<file path="src/rtl/ec_point_add_seq.sv">
// Sequential affine point adder/doubler over GF(P) for y^2 = x^3 + CURVE_A*x + b.
// Slope, x3 and y3 each get their own registered cycle so no modular multiply feeds a divide in one cycle.
module ec_point_add_seq #(
  parameter int                   DATAWIDTH = 5,
  parameter logic [DATAWIDTH-1:0] P         = DATAWIDTH'(17),
  parameter logic [DATAWIDTH-1:0] CURVE_A   = DATAWIDTH'(0)
) (
  input  logic                 clk,
  input  logic                 rst_n,
  input  logic                 in_valid,
  output logic                 in_ready,
  input  logic [DATAWIDTH-1:0] x1,
  input  logic [DATAWIDTH-1:0] y1,
  input  logic                 inf1,
  input  logic [DATAWIDTH-1:0] x2,
  input  logic [DATAWIDTH-1:0] y2,
  input  logic                 inf2,
  output logic                 out_valid,
  input  logic                 out_ready,
  output logic [DATAWIDTH-1:0] x3,
  output logic [DATAWIDTH-1:0] y3,
  output logic                 inf3
);

  localparam int DW = DATAWIDTH;
  localparam logic [DW-1:0] INV_EXP = P - DW'(2);

  typedef enum logic [2:0] {IDLE, CLASSIFY, LAMBDA, X3, Y3, DONE} state_e;

  function automatic logic [DW-1:0] modAdd(input logic [DW-1:0] a, input logic [DW-1:0] b);
    logic [DW:0] s;
    s = {1'b0, a} + {1'b0, b};
    if (s >= {1'b0, P}) s = s - {1'b0, P};
    return s[DW-1:0];
  endfunction

  function automatic logic [DW-1:0] modSub(input logic [DW-1:0] a, input logic [DW-1:0] b);
    return (a >= b) ? (a - b) : (a + (P - b));
  endfunction

  function automatic logic [DW-1:0] modMul(input logic [DW-1:0] a, input logic [DW-1:0] b);
    logic [2*DW-1:0] prod;
    prod = {{DW{1'b0}}, a} * {{DW{1'b0}}, b};
    prod = prod % {{DW{1'b0}}, P};
    return prod[DW-1:0];
  endfunction

  // Inverse by Fermat: b^(P-2), square-and-multiply over the constant exponent bits.
  function automatic logic [DW-1:0] modInv(input logic [DW-1:0] b);
    logic [DW-1:0] acc;
    logic [DW-1:0] base;
    acc  = DW'(1);
    base = b;
    for (int i = 0; i < DW; i++) begin
      if (INV_EXP[i]) acc = modMul(acc, base);
      base = modMul(base, base);
    end
    return acc;
  endfunction

  function automatic logic [DW-1:0] modDiv(input logic [DW-1:0] a, input logic [DW-1:0] b);
    return modMul(a, modInv(b));
  endfunction

  state_e        state_q, state_d;
  logic [DW-1:0] x1_q, y1_q, x2_q, y2_q;
  logic [DW-1:0] x1_d, y1_d, x2_d, y2_d;
  logic          inf1_q, inf2_q, inf1_d, inf2_d;
  logic          dbl_q, dbl_d;
  logic [DW-1:0] tsq_q, tsq_d;
  logic [DW-1:0] lam_q, lam_d;
  logic [DW-1:0] xr_q, xr_d;
  logic [DW-1:0] x3_q, y3_q, x3_d, y3_d;
  logic          inf3_q, inf3_d;
  logic          out_valid_q, out_valid_d;

  logic [DW-1:0] negY2;
  logic [DW-1:0] threeT;
  logic [DW-1:0] numDbl, denDbl, numAdd, denAdd;

  always_comb begin
    negY2  = (y2_q == '0) ? '0 : (P - y2_q);
    threeT = modAdd(tsq_q, modAdd(tsq_q, tsq_q));
    numDbl = modAdd(threeT, CURVE_A);
    denDbl = modAdd(y1_q, y1_q);
    numAdd = modSub(y2_q, y1_q);
    denAdd = modSub(x2_q, x1_q);
  end

  always_comb begin
    state_d     = state_q;
    x1_d        = x1_q;
    y1_d        = y1_q;
    inf1_d      = inf1_q;
    x2_d        = x2_q;
    y2_d        = y2_q;
    inf2_d      = inf2_q;
    dbl_d       = dbl_q;
    tsq_d       = tsq_q;
    lam_d       = lam_q;
    xr_d        = xr_q;
    x3_d        = x3_q;
    y3_d        = y3_q;
    inf3_d      = inf3_q;
    out_valid_d = out_valid_q;
    unique case (state_q)
      IDLE: begin
        if (in_valid) begin
          x1_d    = x1;
          y1_d    = y1;
          inf1_d  = inf1;
          x2_d    = x2;
          y2_d    = y2;
          inf2_d  = inf2;
          state_d = CLASSIFY;
        end
      end
      CLASSIFY: begin
        // x1^2 is registered here so the slope cycle only has to divide.
        tsq_d = modMul(x1_q, x1_q);
        if (inf1_q) begin
          x3_d        = inf2_q ? '0 : x2_q;
          y3_d        = inf2_q ? '0 : y2_q;
          inf3_d      = inf2_q;
          out_valid_d = 1'b1;
          state_d     = DONE;
        end else if (inf2_q) begin
          x3_d        = x1_q;
          y3_d        = y1_q;
          inf3_d      = 1'b0;
          out_valid_d = 1'b1;
          state_d     = DONE;
        end else if ((x1_q == x2_q) && (y1_q == negY2)) begin
          x3_d        = '0;
          y3_d        = '0;
          inf3_d      = 1'b1;
          out_valid_d = 1'b1;
          state_d     = DONE;
        end else begin
          dbl_d   = (x1_q == x2_q) && (y1_q == y2_q);
          state_d = LAMBDA;
        end
      end
      LAMBDA: begin
        lam_d   = dbl_q ? modDiv(numDbl, denDbl) : modDiv(numAdd, denAdd);
        state_d = X3;
      end
      X3: begin
        xr_d    = modSub(modSub(modMul(lam_q, lam_q), x1_q), x2_q);
        state_d = Y3;
      end
      Y3: begin
        x3_d        = xr_q;
        y3_d        = modSub(modMul(lam_q, modSub(x1_q, xr_q)), y1_q);
        inf3_d      = 1'b0;
        out_valid_d = 1'b1;
        state_d     = DONE;
      end
      DONE: begin
        if (out_ready) begin
          out_valid_d = 1'b0;
          state_d     = IDLE;
        end
      end
      default: state_d = IDLE;
    endcase
  end

  always_ff @(posedge clk or negedge rst_n) begin
    if (!rst_n) begin
      state_q     <= IDLE;
      x1_q        <= '0;
      y1_q        <= '0;
      inf1_q      <= 1'b0;
      x2_q        <= '0;
      y2_q        <= '0;
      inf2_q      <= 1'b0;
      dbl_q       <= 1'b0;
      tsq_q       <= '0;
      lam_q       <= '0;
      xr_q        <= '0;
      x3_q        <= '0;
      y3_q        <= '0;
      inf3_q      <= 1'b0;
      out_valid_q <= 1'b0;
    end else begin
      state_q     <= state_d;
      x1_q        <= x1_d;
      y1_q        <= y1_d;
      inf1_q      <= inf1_d;
      x2_q        <= x2_d;
      y2_q        <= y2_d;
      inf2_q      <= inf2_d;
      dbl_q       <= dbl_d;
      tsq_q       <= tsq_d;
      lam_q       <= lam_d;
      xr_q        <= xr_d;
      x3_q        <= x3_d;
      y3_q        <= y3_d;
      inf3_q      <= inf3_d;
      out_valid_q <= out_valid_d;
    end
  end

  assign in_ready  = (state_q == IDLE);
  assign out_valid = out_valid_q;
  assign x3        = x3_q;
  assign y3        = y3_q;
  assign inf3      = inf3_q;

endmodule

</file>
<file path="config.mk">
export PLATFORM = ihp-sg13g2
export DESIGN_NAME = ec_point_add_seq
export DESIGN_NICKNAME = d
export VERILOG_FILES = /design/src/rtl/ec_point_add_seq.sv
export SDC_FILE = /design/constraint.sdc
export NUM_CORES = 1
export LEC_CHECK = 0
export BUFFER_PORTS_ARGS = -buffer_cell sg13g2_buf_2
export CELL_PAD_IN_SITES_DETAIL_PLACEMENT = 0
export CELL_PAD_IN_SITES_GLOBAL_PLACEMENT = 1
export CORE_ASPECT_RATIO = 1.75
export CORE_MARGIN = 20
export CORE_UTILIZATION = 40
export CTS_CLUSTER_SIZE = 7
export DETAILED_ROUTE_END_ITERATION = 10
export PLACE_DENSITY = 0.71
export RECOVER_POWER = 25
export REMOVE_ABC_BUFFERS = 1
export SYNTH_ARGS = -nofsm -noshare
export SYNTH_HDL_FRONTEND = slang
export SYNTH_SLANG_ARGS = --single-unit
</file>
<file path="constraint.sdc">
create_clock -name clk -period 6.4 [get_ports clk]
set_clock_uncertainty 0.2 [all_clocks]
set_input_delay 0.96 -clock clk [delete_from_list [all_inputs] [get_ports clk]]
set_output_delay 0.96 -clock clk [all_outputs]
set_load 0.02 [all_outputs]
</file>
# --- Word level (Yosys, flattened, before mapping) ---
# Index checks and enable logic that the tools add are counted.
op_classes:
  n_bitwise: 3
  magnitude_cmp: 10
  add_sub_neg: 24
  n_mul: 17
  muxes: 35
  eq_ne: 11
  div: 19
  n_reduce_logical: 11
op_table:
  columns: ["operator", "count"]
  rows:
  - ["modulo 10 x 5 -> 10 bit (second input constant)", 17]
  - ["multiplier 5 x 5 -> 10 bit", 17]
  - ["two-way mux 5 bit", 19]
  - ["adder 5 bit", 6]
  - [">= comparator 5 bit", 6]
  - ["subtractor 5 bit", 6]
  - ["subtractor 5 bit (first input constant)", 5]
  - ["modulo 5 x 5 -> 10 bit (second input constant)", 2]
  - ["one-hot mux 5 bit (2 select lines)", 2]
  - ["subtractor 5 bit (second input constant)", 4]
  - ["adder 5 x 5 -> 6 bit", 3]
  - [">= comparator 6 x 5 -> 1 bit (second input constant)", 3]
  - ["one-hot mux 3 bit (6 select lines)", 1]
  - ["== test 5 bit", 3]
  - ["two-way mux 3 bit", 5]
  - ["== test 3 x 2 -> 1 bit (second input constant)", 2]
  - ["== test 3 bit (second input constant)", 2]
  - ["two-way mux 1 bit", 6]
  - ["AND reduction 2 bit", 3]
  - [">= comparator 5 bit (second input constant)", 1]
  - ["zero test 5 bit", 1]
  - ["inequality test 2 bit (second input constant)", 2]
  - ["inequality test 4 bit (second input constant)", 1]
  - ["AND reduction 4 bit", 1]
  - ["9 further kinds", 12]
totals:
  register_bits: 53
  output_inout_bits: 13

# --- Logic depth before layout (Yosys ltp) ---
# Gate-level depths: netlist (run 1).
depth:
  depth_word: 14
  ltp_mapped: 48

# --- Worst setup path after synthesis (run 1) ---
# Ideal clock, no wire load.
synth_timing:
  kind: "reg-to-reg"
  from: "register xr_q[1]"
  to: "register y3_q[2], in the netlist y3[2]"
  required_ns: 6.072
  synth_period_minus_slack_ns: 5.622
  arrival_time_ns: 5.294
  setup_time_ns: 0.128
  stages_incl_launch_ff: 49
  n_path_buf: 18
  setup_slack_ns: 0.778
  path_cell_list: "dfrbpq_1 > buf_16 > nand2b_2 > buf_8 > a221oi_1 > buf_8 > or2_2 > buf_8 > a221oi_1 > buf_4 > or4_1 > buf_4 > nand2_2 > nand3_1 > a221oi_1 > buf_2 > xor2_1 > a221oi_1 > [... 13 more ...] > buf_4 > nand3_1 > nor3_2 > buf_8 > or3_1 > buf_8 > nand4_1 > buf_4 > a22oi_1 > o21ai_1 > buf_2 > a221oi_1 > o21ai_1 > o21ai_1 > buf_4 > mux2_1 > xnor2_1 > o21ai_1"
synth_between:
  elab_chain_cells: 8
  word_cells_on_any_way: 12
  classes_between: "add/sub (5); mul (1); div (1); order compare (2); mux (3)"
synth_rtl:
  columns: ["item", "line", "rtl"]
  rows:
  - ["from (decl)", "72", "logic [DW-1:0] xr_q, xr_d;"]
  - ["from (signal assigned)", "197", "xr_q <= xr_d;"]
  - ["subtractor 5 bit", "38", "return (a >= b) ? (a - b) : (a + (P - b));"]
  - ["adder 5 bit", "38", null]
  - ["two-way mux 5 bit *", "38", null]
  - ["multiplier 5 x 5 -> 10 bit *", "43", "prod = {{DW{1'b0}}, a} * {{DW{1'b0}}, b};"]
  - ["modulo 10 x 5 -> 10 bit *", "44", "prod = prod % {{DW{1'b0}}, P};"]
  - ["adder 5 bit, or another cell as far along", "38", null]
  - ["two-way mux 5 bit *", "38", null]
  - ["one-hot mux 5 bit (2 select lines) *", "106", "unique case (state_q)"]
  - ["to (signal assigned)", "199", "y3_q <= y3_d;"]
  - ["to (decl)", "73", "logic [DW-1:0] x3_q, y3_q, x3_d, y3_d;"]
# Every way passes the cells marked *; elsewhere a longest branch is shown, timed or not.
# A chain may end at the register's enable or synchronous reset.

# --- Worst setup path after layout (run 1) ---
layout_timing:
  from: "register x1_q[0]"
  to: "register y3_q[4], in the netlist y3[4]"
layout_between:
  elab_chain_cells: 7
  word_cells_on_any_way: 15
  classes_between: "add/sub (4); mul (1); div (1); order compare (2); eq/ne (2); mux (3); reduce/logical (2)"
layout_rtl:
  columns: ["item", "line", "rtl"]
  rows:
  - ["from (decl)", "66", "logic [DW-1:0] x1_q, y1_q, x2_q, y2_q;"]
  - ["from (signal assigned)", "172", "x1_q <= '0;"]
  - ["from (signal assigned)", "188", "x1_q <= x1_d;"]
  - ["adder 5 bit, or another cell as far along", "38", null]
  - ["two-way mux 5 bit", "38", null]
  - ["multiplier 5 x 5 -> 10 bit", "43", null]
  - ["modulo 10 x 5 -> 10 bit", "44", null]
  - ["adder 5 bit, or another cell as far along", "38", null]
  - ["two-way mux 5 bit", "38", null]
  - ["one-hot mux 5 bit (2 select lines)", "106", null]
# Several ways; a longest one is shown, not always the timed one.

==> results.ini, run 1 <==
[synth]
ys_types=40
synth-seq-cells=53
syn_area_um2=22000
synth_compound_area_share_pct=25.5
synth_comb_area_leader=simple AND/OR/NAND/NOR gates
synth_mux_area_share_pct=5.68
postSynthAreaPerCell_um2=11.2
synthCells=1968
yosysSeqAreaShare_pct=11.8
synth_warnings=1
synth_simple_gate_area_share_pct=35.1
synth_ff_type=dfrbpq_1
synth_xor_area_share_pct=8.57

[clock_network]
cts.sinks=53
clock_latency_ps=180
htreeDepth=3
cts_tree=built
clkTransAtPathRegs_ps=20
cts-buffers-inserted=9
clockRootBuffer=buf_16
cts_buffer_depth=2
hold_buffers=0

[routing]
via_per_inst=7.23
drt_pre_antenna_iters=5
num_vias=14200
ant_nets=0
drtIter0Drc=1265
drc_errors=0
wl_um=55000
post_drt_wl_per_cell_um=28.1

[setup_path]
cp_max_fo=8
cp_slowest_cell=a221oi_1
slowest_delay_ps=310
r2r_slack_ps=360
reg2reg_depth=36
worstPathArrival_ps=5890
r2r_end=y3[4]
r2r_start=x1_q[0]
cp.required_ps=6250
worst_setup_path_end_kind=register
worstSetupPathType=reg2reg
startpoint_type=register
critPathMostFrequentCell=a221oi_1

[hold_path]
min_path_type=reg2reg
min_path_cells=2
hp-start=xr_q[4]
min_delay_worst_endpoint=xr_q[4]

[die]
row_count=81
fp.dieH_um=350
taps=0
die_x_um=217
coreArea_um2=54200
initial_utilization_pct=40.6
die_area_um2=76200
ioPinCount=39

[sta]
finalCriticalPeriod_ps=6040
setup-violations-final=0
hold_viol_final=0
layout_setup_ws_ps=359
maxSlewViolCount=0
fmax_mhz=166
maxSlewHeadroom_pct=78.0
period_share_pct=94.4
drv_fanout=0
hold_slack_ps=119
worst_pin_slew_ps=552

[place]
placed_cell_area_um2=20900
numPortBuffers=38
hpwlAfterDp_um=45500
place_worst_setup_slack_ps=42.3
routabilityCongestion=0.494

[outcome]
status=completed

[final_layout]
final_cell_mix=o21ai_1, nor2_1, buf_1
antenna_cells=0
filler_cell_count=3674
multi_input_area_um2=16500
utilization_pct=40.2
finish.instance_area_um2=21800
register_area_um2=2600
drive_gt1_share_pct=6.90
nNetsFinal=1982
area.growth.synth_to_final_pct=-0.980
final_common_cell=o21ai_1

[global_route]
grt_first_pass_wirelength_um=83500
grt_pass1_vias=12400
antenna_found_initial=0
grt_max_degree=9
track_usage_pct=9.25
gr-total-overflow=0

[flow_run]
drv_cap=0

==> cell type report <==
type | instances | area share, %
clock buffer | 9 | 1.87
clock inverter | 3 | 0.0749
inverter | 56 | 1.42
multi-input combinational | 1590 | 75.8
sequential | 53 | 11.9
timing repair buffer | 246 | 8.89
==> layer usage <==
metal	GRT usage [%]	wire length, um	vias up
Metal5	0	0	-
Metal4	0.891	5920	2
Metal3	9.95	17500	794
Metal2	28.5	31700	6552
Metal1	-	-	6808
==> repair_timing <==
item                       in CTS  in global routing
setup buffers                   0                 46
resized for setup               0                 23
setup endpoints to repair       0                 10
==> kinds of logic after synthesis <==
group / count (synthesis)
simple gates: 862
buf+inv: 325
xor+xnor: 130
mux: 69
compound gates: 529
flops: 53
==> registers in the layout, summed over array words and instances, names as in the netlist, 3 cells and up <==
signal / cells
lam_q: 5
tsq_q: 5
x1_q: 5
x2_q: 5
x3: 5
xr_q: 5
y1_q: 5
y2_q: 5
y3: 5
state_q: 3
==> critical path, delay by kind of cell (launching register included) <==
family	cells	cell delay [ps]
buffers and inverters	6	840
flip-flops	1	190
XOR/XNOR	4	710
AO/OA/AOI/OAI	15	2230
multiplexers	1	210
AND/OR/NAND/NOR	10	1540
==> worst max path at each step <==
stage          startpoint       end  depth (start not counted)
2_1_floorplan     x1_q[1]     y3[2]                         29
3_3_place_gp      x1_q[0]  lam_q[4]                         32
4_1_cts           x1_q[0]  lam_q[0]                         33
5_1_grt           xr_q[1]     y3[4]                         34
6_report          x1_q[0]     y3[4]                         36
3_5_place_dp      x1_q[0]  lam_q[0]                         33
==> synthesized netlist by cell type (all sizes together) (21+ instances only) <==
cell type | instances | area share, %
buf | 269 | 12
nor2 | 203 | 6.8
o21ai | 196 | 8.1
nand2 | 178 | 6.0
a21oi | 142 | 6.1
xnor2 | 99 | 6.5
nor3 | 88 | 4.0
a221oi | 82 | 5.4
nand3 | 72 | 3.0
mux2 | 69 | 5.7
and2 | 59 | 2.4
nand2b | 59 | 2.5
a21o | 57 | 3.3
inv | 56 | 1.4
dfrbpq | 53 | 12
a22oi | 52 | 2.6
nor2b | 38 | 1.6
or2 | 38 | 1.6
xor2 | 31 | 2.0
nor4 | 29 | 1.6
or3 | 22 | 1.3
and3 | 21 | 1.2
nand3b | 21 | 1.2
==> through the flow <==
step,instances,TNS [ps]
6_report,1957,0
3_5_place_dp,1899,0
5_1_grt,1957,-36.0
4_1_cts,1911,0
3_3_place_gp,1899,0
2_1_floorplan,1699,-1900
Power of run 1 is left out: the tool's default activity adds up to more than one toggle a clock period on the data nets, which glitch-free logic cannot reach.
==> inputs of run 2 (changes only) <==
--- a/config.mk
+++ b/config.mk
@@ -6,14 +6,15 @@
 export NUM_CORES = 1
 export LEC_CHECK = 0
 export BUFFER_PORTS_ARGS = -buffer_cell sg13g2_buf_2
+export CAP_MARGIN = 20
 export CELL_PAD_IN_SITES_DETAIL_PLACEMENT = 0
 export CELL_PAD_IN_SITES_GLOBAL_PLACEMENT = 1
 export CORE_ASPECT_RATIO = 1.75
 export CORE_MARGIN = 20
-export CORE_UTILIZATION = 40
+export CORE_UTILIZATION = 50
 export CTS_CLUSTER_SIZE = 7
 export DETAILED_ROUTE_END_ITERATION = 10
-export PLACE_DENSITY = 0.71
+export PLACE_DENSITY = 0.86
 export RECOVER_POWER = 25
 export REMOVE_ABC_BUFFERS = 1
 export SYNTH_ARGS = -nofsm -noshare
==> results.ini, run 2 (synthesis results as in run 1) <==
[setup_path]
r2r_slack_ps=280  ; -80 ps
worst_setup_path_end_kind=register
r2r_end=y3[2]
critPathMostFrequentCell=a221oi_1
cp-startpoint=xr_q[0]
r2r_start=xr_q[0]
cp_num_buf_inv=9  ; +3
cp_slowest_cell=a221oi_1
crit_family=compound AO/OA/AOI/OAI gates
startpoint_type=register
cp_max_fo=7  ; -1
slowest_delay_ps=260  ; -50 ps
cp.required_ps=6260  ; about the same
worstSetupPathType=reg2reg
reg2reg_depth=39  ; +8.3%
worstPathArrival_ps=5980  ; +90 ps

[place]
placedCellCount=1894  ; -0.26%
place_worst_setup_slack_ps=177  ; +135 ps
routabilityCongestion=0.505  ; +2.1%
numPortBuffers=38  ; unchanged
hpwlAfterDp_um=43000  ; -5.6%

[routing]
post_drt_wl_per_cell_um=26.6  ; -5.4%
via_per_inst=7.34  ; +1.5%
drt_pre_antenna_iters=5  ; unchanged
ant_nets=0  ; unchanged
drc_errors=0  ; unchanged
num_vias=14300  ; +1.3%
wl_um=52000  ; -5.5%
drtIter0Drc=1680  ; +33%

[die]
coreArea_um2=43100  ; -21%
row_count=72  ; -11%
die_area_um2=63100  ; -17%
fp.dieH_um=318  ; -9.4%
taps=0  ; unchanged
ioPinCount=39  ; unchanged
die_x_um=199  ; -8.6%
initial_utilization_pct=51.1  ; +10 points

[sta]
layout_setup_ws_ps=281  ; -77.6 ps
period_share_pct=95.6  ; +1.2 points
setup-violations-final=0  ; unchanged
maxSlewViolCount=0  ; unchanged
drv_fanout=0  ; unchanged
worst_pin_slew_ps=503  ; -49.4 ps
fmax_mhz=163  ; -1.3%
hold_viol_final=0  ; unchanged
maxSlewHeadroom_pct=79.9  ; +2.0 points
finalCriticalPeriod_ps=6120  ; +77.6 ps
tns_ps=0  ; unchanged

[global_route]
antenna_found_initial=0  ; unchanged
grt_use_metal3_pct=11.4  ; +1.5 points
grt_max_degree=9  ; unchanged
track_usage_pct=10.5  ; +1.3 points
grt_use_metal2_pct=32.2  ; +3.7 points
gr-total-overflow=0  ; unchanged
use_metal4_pct=0.877  ; -0.013 points
top_usage_layer=Metal2
grt_first_pass_wirelength_um=79800  ; -4.4%
grt_pass1_vias=12200  ; -1.4%

[clock_network]
clock_latency_ps=190  ; about the same
clockRootBuffer=buf_8
cts.sinks=53  ; unchanged
cts-buffers-inserted=9  ; unchanged
htreeDepth=3  ; unchanged
clkTransAtPathRegs_ps=30  ; about the same
cts_tree=built
cts_buffer_depth=2  ; unchanged

[hold_path]
min_delay_worst_endpoint=out_valid
min_path_type=reg2reg
hp-start=out_valid
min_path_cells=2  ; unchanged

[final_layout]
final_common_cell=o21ai_1
filler_cell_count=2751  ; -25%
area.growth.synth_to_final_pct=-2.23
drive_gt1_share_pct=6.45  ; -0.45 points
antenna_cells=0  ; unchanged
final_cell_mix=o21ai_1, nor2_1, buf_1
layout.cells.non_filler=1954  ; -0.15%
nNetsFinal=1979  ; -0.15%

[outcome]
status=completed

[flow_run]
drv_cap=0  ; unchanged

run 2: changes by cell type in the layout (fill, tap and decap cells not counted), sizes merged:
cell | previous run | this run
buf | 255 | 252
run 2: area by class of cell:
class	count	area [um2]	share of cell area (%)
repair buffers	243	1860	8.64
flip-flops and latches	53	2600	12.1
inverters	56	310	1.44
multi-input cells	1590	16500	76.8
clock inverters	3	16.3	0.0758
clock buffers	9	212	0.986
run 2: per-layer routing:
layer,share of wire [%],up-vias,wire (um)
Metal5,0.040,-,21
Metal4,12,8,6440
Metal3,32,946,16700
Metal2,55,6570,28800
Metal1,-,6819,-
run 2: worst register-to-register path, delay by kind of cell (launching register included):
kind	cells	stage delay, ps
AOI/OAI and AO/OA	15	2370
xor gates and xnor gates	1	90
buffers and inverters	9	1030
DFF	1	230
muxes	3	580
and+or+nand+nor	11	1470
run 2: worst max-delay path by stage:
stage                          end  slack, ps  cells past startpoint
after floorplan              y3[2]       -460                     29
after global placement    lam_q[2]        250                     34
after detailed placement  lam_q[0]        180                     34
after CTS                 lam_q[0]        130                     32
after global routing         y3[2]        -40                     38
final                        y3[2]        280                     39
run 2: repair_timing:
action,CTS,global route
hold buffers,0,0
setup endpoints to repair,0,10
gates resized for setup,0,21
setup buffers,0,48
run 2: through the flow:
stage | util (%) | area (um2) | hold WS (ps)
after global placement | 48.4 | 20900 | 105
after detailed placement | 48.4 | 20900 | 112
after floorplan | - | 19400 | 116
after CTS | 49.0 | 21100 | 121
final | 50.0 | 21500 | 118
after global routing | 50.0 | 21500 | 142
Power of run 2 is left out for the same reason.
==> inputs of run 3 (changes only) <==
==> constraint.sdc (replaced) <==
create_clock -name clk -period 6.4 [get_ports clk]
set_clock_uncertainty 0.2 [all_clocks]
set_input_delay 0.96 -clock clk [delete_from_list [all_inputs] [get_ports clk]]
set_output_delay 0.96 -clock clk [all_outputs]
set_load 0.05 [all_outputs]
==> results.ini, run 3 (synthesis results as in run 1) <==
[die]
taps=0  ; unchanged
row_count=72  ; unchanged
fp.dieH_um=318  ; unchanged
die_area_um2=63100  ; unchanged
coreArea_um2=43100  ; unchanged
initial_utilization_pct=51.1  ; unchanged
ioPinCount=39  ; unchanged
die_x_um=199  ; unchanged

[global_route]
track_usage_pct=10.5  ; unchanged
grt_first_pass_wirelength_um=79800  ; unchanged
grt_max_degree=9  ; unchanged
gr-total-overflow=0  ; unchanged
grt_pass1_vias=12200  ; unchanged
antenna_found_initial=0  ; unchanged

[setup_path]
critPathMostFrequentCell=a221oi_1
cp.required_ps=6260  ; about the same
worstPathArrival_ps=6000  ; +20 ps
worst_setup_path_end_kind=register
cp_max_fo=7  ; unchanged
slowest_delay_ps=260  ; about the same
startpoint_type=register
cp_slowest_cell=a221oi_1
worstSetupPathType=reg2reg

[sta]
worst_pin_slew_ps=503  ; -0.0861 ps
drv_fanout=0  ; unchanged
setup-violations-final=0  ; unchanged
fmax_mhz=163  ; -0.31%
finalCriticalPeriod_ps=6140  ; +19.0 ps
hold_viol_final=0  ; unchanged
period_share_pct=95.9  ; +0.30 points
maxSlewViolCount=0  ; unchanged
layout_setup_ws_ps=262  ; -19.0 ps
hold_slack_ps=118  ; -0.750 ps
maxSlewHeadroom_pct=79.9  ; about the same

[routing]
wl_metal4_um=6490  ; +0.81%
wl_um=52000  ; -0.11%
wl_metal2_um=28700  ; -0.25%
ant_nets=0  ; unchanged
post_drt_wl_per_cell_um=26.6  ; -0.11%
dr_wl_metal3_um=16700  ; -0.16%
drc_errors=0  ; unchanged
drtIter0Drc=1603  ; -4.6%
num_vias=14300  ; -0.25%
via_per_inst=7.32  ; -0.25%
drt_pre_antenna_iters=5  ; unchanged

[place]
numPortBuffers=38  ; unchanged
hpwlAfterDp_um=43000  ; unchanged
routabilityCongestion=0.505  ; unchanged
place_worst_setup_slack_ps=177  ; unchanged

[final_layout]
final_cell_mix=o21ai_1, nor2_1, buf_1
antenna_cells=0  ; unchanged
area.growth.synth_to_final_pct=-2.22  ; about the same
filler_cell_count=2751  ; unchanged
multi_input_area_um2=16500  ; unchanged
drive_gt1_share_pct=6.55  ; +0.10 points
nNetsFinal=1979  ; unchanged
register_area_um2=2600  ; unchanged
final_common_cell=o21ai_1
utilization_pct=50.0  ; about the same

[clock_network]
cts_tree=built
cts_buffer_depth=2  ; unchanged
clkTransAtPathRegs_ps=30  ; about the same
cts.sinks=53  ; unchanged
cts-buffers-inserted=9  ; unchanged
hold_buffers=0  ; unchanged
clock_latency_ps=190  ; about the same
clockRootBuffer=buf_8
htreeDepth=3  ; unchanged

[outcome]
status=completed

[hold_path]
min_path_type=reg2reg

[flow_run]
drv_cap=0  ; unchanged

run 3: cell count changes in the layout (fill, tap and decap cells not counted):
| cell | delta |
|---|---|
| buf_1 | -2 |
| buf_2 | +2 |
run 3: worst max-delay path: cells and delay by family, from the launching register on:
family / cells / cell delay [ps]
AOI/OAI and AO/OA: 15 / 2380
and+or+nand+nor: 11 / 1470
buffers and inverters: 9 / 1030
muxes: 3 / 580
DFF: 1 / 230
xor gates and xnor gates: 1 / 90
run 3: layout make-up:
cell class	instances	share of cell area (%)
flip-flops and latches	53	12.1
clock buffers	9	0.986
clock inverters	3	0.0758
multi-input cells	1590	76.8
inverters	56	1.44
repair buffers	243	8.65
run 3: path summary, 6_finish.rpt:
kind                            from   endpoint  slack (ps)  cells after the start
max                          xr_q[0]      y3[2]         260                     39
min                        out_valid  out_valid         120                      2
max reg2reg                  xr_q[0]      y3[2]         260                     39
min reg2reg                out_valid  out_valid         120                      2
max in group asynchronous      rst_n    xr_q[2]        4210                      5
min in group asynchronous      rst_n      y3[0]         980                      2
run 3: through the flow:
stage | cell area, um2 | TNS, ps | std cells
after floorplan | 19400 | -1900 | 1699
after global placement | 20900 | 0 | 1894
after detailed placement | 20900 | 0 | 1894
after CTS | 21100 | 0 | 1906
after global routing | 21500 | -101 | 1954
final | 21500 | 0 | 1954
run 3: timing repair:
| action | CTS | global route |
|---|---|---|
| gates resized for setup | 0 | 21 |
| setup buffers | 0 | 48 |
| endpoints found under the setup margin | 0 | 10 |
run 3: layer usage:
metal / vias up / part of all wire [%] / GRT usage [%]
Metal4: 4 / 12 / 0.877
Metal2: 6549 / 55 / 32.2
Metal3: 932 / 32 / 11.4
Metal5: - / 0.017 / 0
Metal1: 6822 / - / -
Power of run 3 is left out for the same reason.
